--- config.mk ---
export PLATFORM = ihp-sg13g2
export DESIGN_NAME = mult_div_unit
export DESIGN_NICKNAME = d
export VERILOG_FILES = /design/src/rtl/mult_div_unit.sv
export SDC_FILE = /design/constraint.sdc
export NUM_CORES = 1
export LEC_CHECK = 0
export ABC_CLOCK_PERIOD_IN_PS = 4900
export BUFFER_PORTS_ARGS = -buffer_cell sg13g2_buf_2
export CORE_MARGIN = 25
export CORE_UTILIZATION = 55
export CTS_BUF_LIST = sg13g2_buf_2
export CTS_CLUSTER_SIZE = 8
export DETAILED_ROUTE_END_ITERATION = 16
export PLACE_DENSITY = 0.77
export REMOVE_ABC_BUFFERS = 1
export SKIP_LAST_GASP = 1
export SYNTH_ARGS = -nofsm -noshare
export SYNTH_HDL_FRONTEND = slang
export SYNTH_SLANG_ARGS = --single-unit
--- constraint.sdc ---
create_clock -name Clk -period 4.9 [get_ports Clk]
set_input_delay 1.225 -clock Clk [delete_from_list [all_inputs] [get_ports Clk]]
set_output_delay 1.225 -clock Clk [all_outputs]
set_load 0.01 [all_outputs]
--- src/rtl/mult_div_unit.sv ---
// Multicycle multiply/divide unit holding HI/LO; one result bit per cycle on a shared accumulator.
// Define MULTDIV_DIV_EN to build the restoring divider; without it divide ops end with err set.
module mult_div_unit #(
    parameter int WIDTH = 32,
    localparam int CNT_W = $clog2(WIDTH) + 1
) (
    input  logic             Clk,
    input  logic             reset,
    input  logic             start,
    input  logic [1:0]       op,
    input  logic [WIDTH-1:0] a,
    input  logic [WIDTH-1:0] b,
    input  logic             hilo_we,
    input  logic             hilo_sel,
    input  logic [WIDTH-1:0] wdata,
    output logic             busy,
    output logic             done,
    output logic             err,
    output logic [WIDTH-1:0] hi,
    output logic [WIDTH-1:0] lo,
    output logic [1:0]       state_dbg
);
    // Handshake: start is a one-cycle request accepted only in IDLE; busy stays high until the
    // cycle in which done pulses, and a new start may be presented during that done cycle.
    typedef enum logic [1:0] {IDLE = 2'd0, RUN = 2'd1, FIN = 2'd2} state_t;

    state_t               state, state_next;
    logic [2*WIDTH-1:0]   acc;
    logic [WIDTH-1:0]     mcand;
    logic [CNT_W-1:0]     cnt;
    logic                 neg_res;
    logic                 fault;

    logic                 is_signed;
    logic                 quick_fin;
    logic [WIDTH-1:0]     abs_a, abs_b;
    logic [WIDTH:0]       mul_sum;
    logic [2*WIDTH-1:0]   mul_next;
    logic [2*WIDTH-1:0]   prod_fix;

    assign busy      = (state != IDLE);
    assign state_dbg = state;
    assign is_signed = ~op[0];
    assign abs_a     = (is_signed && a[WIDTH-1]) ? -a : a;
    assign abs_b     = (is_signed && b[WIDTH-1]) ? -b : b;

    // Multiply step: conditional add into the upper half, then shift {carry, acc} right.
    assign mul_sum  = {1'b0, acc[2*WIDTH-1:WIDTH]} + {1'b0, (acc[0] ? mcand : {WIDTH{1'b0}})};
    assign mul_next = {mul_sum, acc[WIDTH-1:1]};
    assign prod_fix = neg_res ? -acc : acc;

`ifdef MULTDIV_DIV_EN
    logic                 is_div;
    logic                 neg_rem;
    logic [WIDTH:0]       rem_sh;
    logic                 div_ge;
    logic [WIDTH-1:0]     div_diff;
    logic [2*WIDTH-1:0]   div_next;
    logic [WIDTH-1:0]     quo_fix, rem_fix;

    // Restoring step: the shifted remainder needs WIDTH+1 bits before the trial subtract.
    assign rem_sh   = acc[2*WIDTH-1:WIDTH-1];
    assign div_ge   = (rem_sh >= {1'b0, mcand});
    assign div_diff = rem_sh[WIDTH-1:0] - mcand;
    assign div_next = div_ge ? {div_diff, acc[WIDTH-2:0], 1'b1} : {acc[2*WIDTH-2:0], 1'b0};
    assign quo_fix  = neg_res ? -acc[WIDTH-1:0] : acc[WIDTH-1:0];
    assign rem_fix  = neg_rem ? -acc[2*WIDTH-1:WIDTH] : acc[2*WIDTH-1:WIDTH];
    assign quick_fin = op[1] && (b == {WIDTH{1'b0}});
`else
    assign quick_fin = op[1];
`endif

    always_ff @(posedge Clk or posedge reset) begin
        if (reset) state <= IDLE;
        else       state <= state_next;
    end

    always_comb begin
        state_next = state;
        case (state)
            IDLE:    if (start) state_next = quick_fin ? FIN : RUN;
            RUN:     if (cnt == CNT_W'(1)) state_next = FIN;
            FIN:     state_next = IDLE;
            default: state_next = IDLE;
        endcase
    end

    always_ff @(posedge Clk or posedge reset) begin
        if (reset) begin
            acc     <= '0;
            mcand   <= '0;
            cnt     <= '0;
            neg_res <= 1'b0;
            fault   <= 1'b0;
            done    <= 1'b0;
            err     <= 1'b0;
            hi      <= '0;
            lo      <= '0;
`ifdef MULTDIV_DIV_EN
            is_div  <= 1'b0;
            neg_rem <= 1'b0;
`endif
        end else begin
            done <= 1'b0;
            case (state)
                IDLE: begin
                    if (start) begin
                        err     <= 1'b0;
                        fault   <= quick_fin;
                        cnt     <= CNT_W'(WIDTH);
                        neg_res <= is_signed && (a[WIDTH-1] ^ b[WIDTH-1]);
`ifdef MULTDIV_DIV_EN
                        is_div  <= op[1];
                        neg_rem <= is_signed && a[WIDTH-1];
                        if (op[1]) begin
                            mcand <= abs_b;
                            // Divide by zero writes back HI = a, LO = all ones straight from acc.
                            acc   <= quick_fin ? {a, {WIDTH{1'b1}}} : {{WIDTH{1'b0}}, abs_a};
                        end else begin
                            mcand <= abs_a;
                            acc   <= {{WIDTH{1'b0}}, abs_b};
                        end
`else
                        mcand <= abs_a;
                        acc   <= {{WIDTH{1'b0}}, abs_b};
`endif
                    end else if (hilo_we) begin
                        if (hilo_sel) hi <= wdata;
                        else          lo <= wdata;
                    end
                end
                RUN: begin
                    cnt <= cnt - CNT_W'(1);
`ifdef MULTDIV_DIV_EN
                    acc <= is_div ? div_next : mul_next;
`else
                    acc <= mul_next;
`endif
                end
                FIN: begin
                    done <= 1'b1;
                    if (fault) begin
                        err <= 1'b1;
`ifdef MULTDIV_DIV_EN
                        {hi, lo} <= acc;
`endif
                    end
`ifdef MULTDIV_DIV_EN
                    else if (is_div) begin
                        lo <= quo_fix;
                        hi <= rem_fix;
                    end
`endif
                    else begin
                        {hi, lo} <= prod_fix;
                    end
                end
                default: ;
            endcase
        end
    end

endmodule

==> summary.txt <==
Total GRT Usage: 9.92%
unrepaired setup endpoints after global routing: false
Worst-path clk slew: 0.07 ns
CTS Buffer Depth: 3
Top Ports: 172
share of cells above drive strength 1: 12.6%
die height: 251 um
Vias: 11400
Worst Path Max Fanout: 8
Final WS setup: 1.98 ns
Die W: 251 um
dpl ws: 1.61 ns
setup TNS: 0 ns
cts bufs inserted: 49
crit path DAT: 3.25 ns
count of cell types in the netlist: 30
Setup Viol. Count Final: 0
per-cell routed wire length: 26.4 um
GPL Wtd Cong: 0.581
Worst VDD drop: 5350 uV
CTS resizes: 0
Root Driver: buf_2
Critical Path RT: 5.24 ns
post-route clock period utilization: 59.5%
Final Max Tran Viols: 0
count leader, synth: o21ai_1
Slew HR: 83.1%
Detailed Place HPWL: 39000 um
Syn. warnings: 1
first-pass GRT wire length: 73600 um
nets: 1905
CTS tree: done
GRT overflow: 0
Multi-input gate area: 12200 sq um
critical path class: flop to flop
failing checks: max-fanout violations
slew at the pin closest to its max-slew limit: 0.424 ns
clock sinks: 172
final hold vios: 0
largest net degree at the start of global routing: 17
vias in the first global route: 11300
max-fanout violation count: 1
status: finished, violations left
DRT Wirelength: 47900 um
# DRC: 0
num tapcells: 0
Worst setup SP type: flop
row count: 52
clock latency on the worst-skew pair: 0.45 ns
antenna fix cells: 0
largest cells by area after synthesis: dfrbpq_1 38%, o21ai_1 9.2%, xnor2_1 7.3%
fmax: 343 MHz
antenna violations before repair: 0
Post-Syn Instances: 1581
Yosys top cell by area: dfrbpq_1
dominant synthesized flop cell: dfrbpq_1
Pre-antenna DRT Iters: 5
syn avg cell area: 14.0 sq um
top cells by count, synth: 225 x o21ai_1, 188 x nand2_1, 172 x dfrbpq_1
number of DRC markers in iteration 0: 754
hold crit path type: flop to flop
skew final: 0.0316 ns
Final ANT Viol Nets: 0
crit path time final: 2.92 ns
via density per instance: 6.29
Buffers on Ports: 171
post-CTS setup buffers: 0
CTS H-tree depth: 5
initial core utilization: 56.3%
# fillers: 2166
sequential area share after synthesis: 38.1%
storage element area: 8430 sq um
Max-Cap Viols: 0
CP endpoint kind: flop
Syn Std Cell Area: 22100 sq um
die area: 62800 sq um
Layout area overhead: 9.08%
core area: 39300 sq um
Synth top area share: 38.1%
power per standard cell area: 261 nW/um^2
Synth Register Bits: 172
hold buffer count at CTS: 0
leak pwr: 1.06 uW
[path summary, 6_finish.rpt]
check	startpoint	to	slack [ns]	cells after the start
max	acc[1]$_DFFE_PP0P_	hi[29]$_DFFE_PP0P_	1.98	12
min	hi[24]$_DFFE_PP0P_	hi[24]$_DFFE_PP0P_	0.29	2
max reg2reg	acc[1]$_DFFE_PP0P_	hi[29]$_DFFE_PP0P_	1.98	12
min reg2reg	hi[24]$_DFFE_PP0P_	hi[24]$_DFFE_PP0P_	0.29	2
max in group asynchronous	reset	hi[3]$_DFFE_PP0P_	2.62	7
min in group asynchronous	reset	lo[26]$_DFFE_PP0P_	1.13	2
[area by class of cell]
type	instances	share of cell area (%)
clock buffer	49	1.84
sequential	172	34.9
multi-input combinational	1191	50.6
inverter	69	1.56
clock inverter	12	0.270
timing repair buffer	319	10.9
[critical path, cell delays in order (launching register included)]
cell	delay [ns]
dfrbpq_1	0.25
nor4_2	0.20
nand4_1	0.27
nor4_2	0.24
nand4_1	0.44
nand3b_1	0.36
or3_1	0.30
buf_1	0.17
nor4_1	0.20
nor2b_1	0.09
xnor2_1	0.12
o21ai_1	0.11
o21ai_1	0.08
[report_power, final]
part           switching, uW  total, uW  internal, uW
registers                427       3210          2780
logic                   1450       2540          1090
clock network            338        544           205
[metrics by stage]
| stage | hold WS (ns) | cells | area, sq um | utilization (%) | power [uW] |
|---|---|---|---|---|---|
| finish | 0.290 | 1812 | 24100 | 61.4 | 6290 |
| global route | 0.315 | 1812 | 24100 | 61.4 | 6690 |
| detailed placement | 0.274 | 1751 | 23600 | 60.1 | 5750 |
| CTS | 0.295 | 1812 | 24100 | 61.4 | 6270 |
| global placement | 0.271 | 1751 | 23600 | 60.1 | 5680 |
| floorplan | 0.268 | 1432 | 21000 | - | 4870 |
[layout by cell type, fill, tap and decap left out]
| cell type | n |
|---|---|
| o21ai_1 | 225 |
| buf_2 | 222 |
| nand2_1 | 188 |
| dfrbpq_1 | 172 |
| buf_1 | 146 |
| xnor2_1 | 112 |
| nor2_1 | 103 |
| a21oi_1 | 85 |
| inv_1 | 81 |
| xor2_1 | 79 |
| a22oi_1 | 73 |
| nor2b_1 | 43 |
| nor3_1 | 41 |
| mux2_1 | 41 |
| nand2b_1 | 30 |
| nand3_1 | 29 |
| and2_1 | 25 |
| or2_1 | 21 |
| nand4_1 | 19 |
| a21o_1 | 16 |
| or3_1 | 13 |
| and3_1 | 9 |
| nor4_1 | 8 |
| nand3b_1 | 7 |
| a221oi_1 | 7 |
| nor4_2 | 6 |
| and4_1 | 6 |
| or4_1 | 5 |
[registers in the layout (all words and copies together) (netlist names)]
register   count
acc           64
neg_res        1
lo            32
state_dbg      2
err            1
mcand         32
hi            32
done           1
cnt            6
fault          1
[kinds of logic after synthesis]
family          count (synthesis)  synth area share (%)
mux                            41                  3.36
simple gates                  553                  21.6
flops                         172                  38.1
compound gates                406                  17.7
buf+inv                       218                  6.80
xor+xnor                      191                  12.5
[layer usage]
metal	global-route usage, %	vias to the layer above	wire [um]
Metal3	16.2	305	21900
Metal2	24.2	5184	24400
Metal5	0	-	31
Metal4	0.0834	4	1570
Metal1	-	5903	-
(Power assumes the default switching activity.)
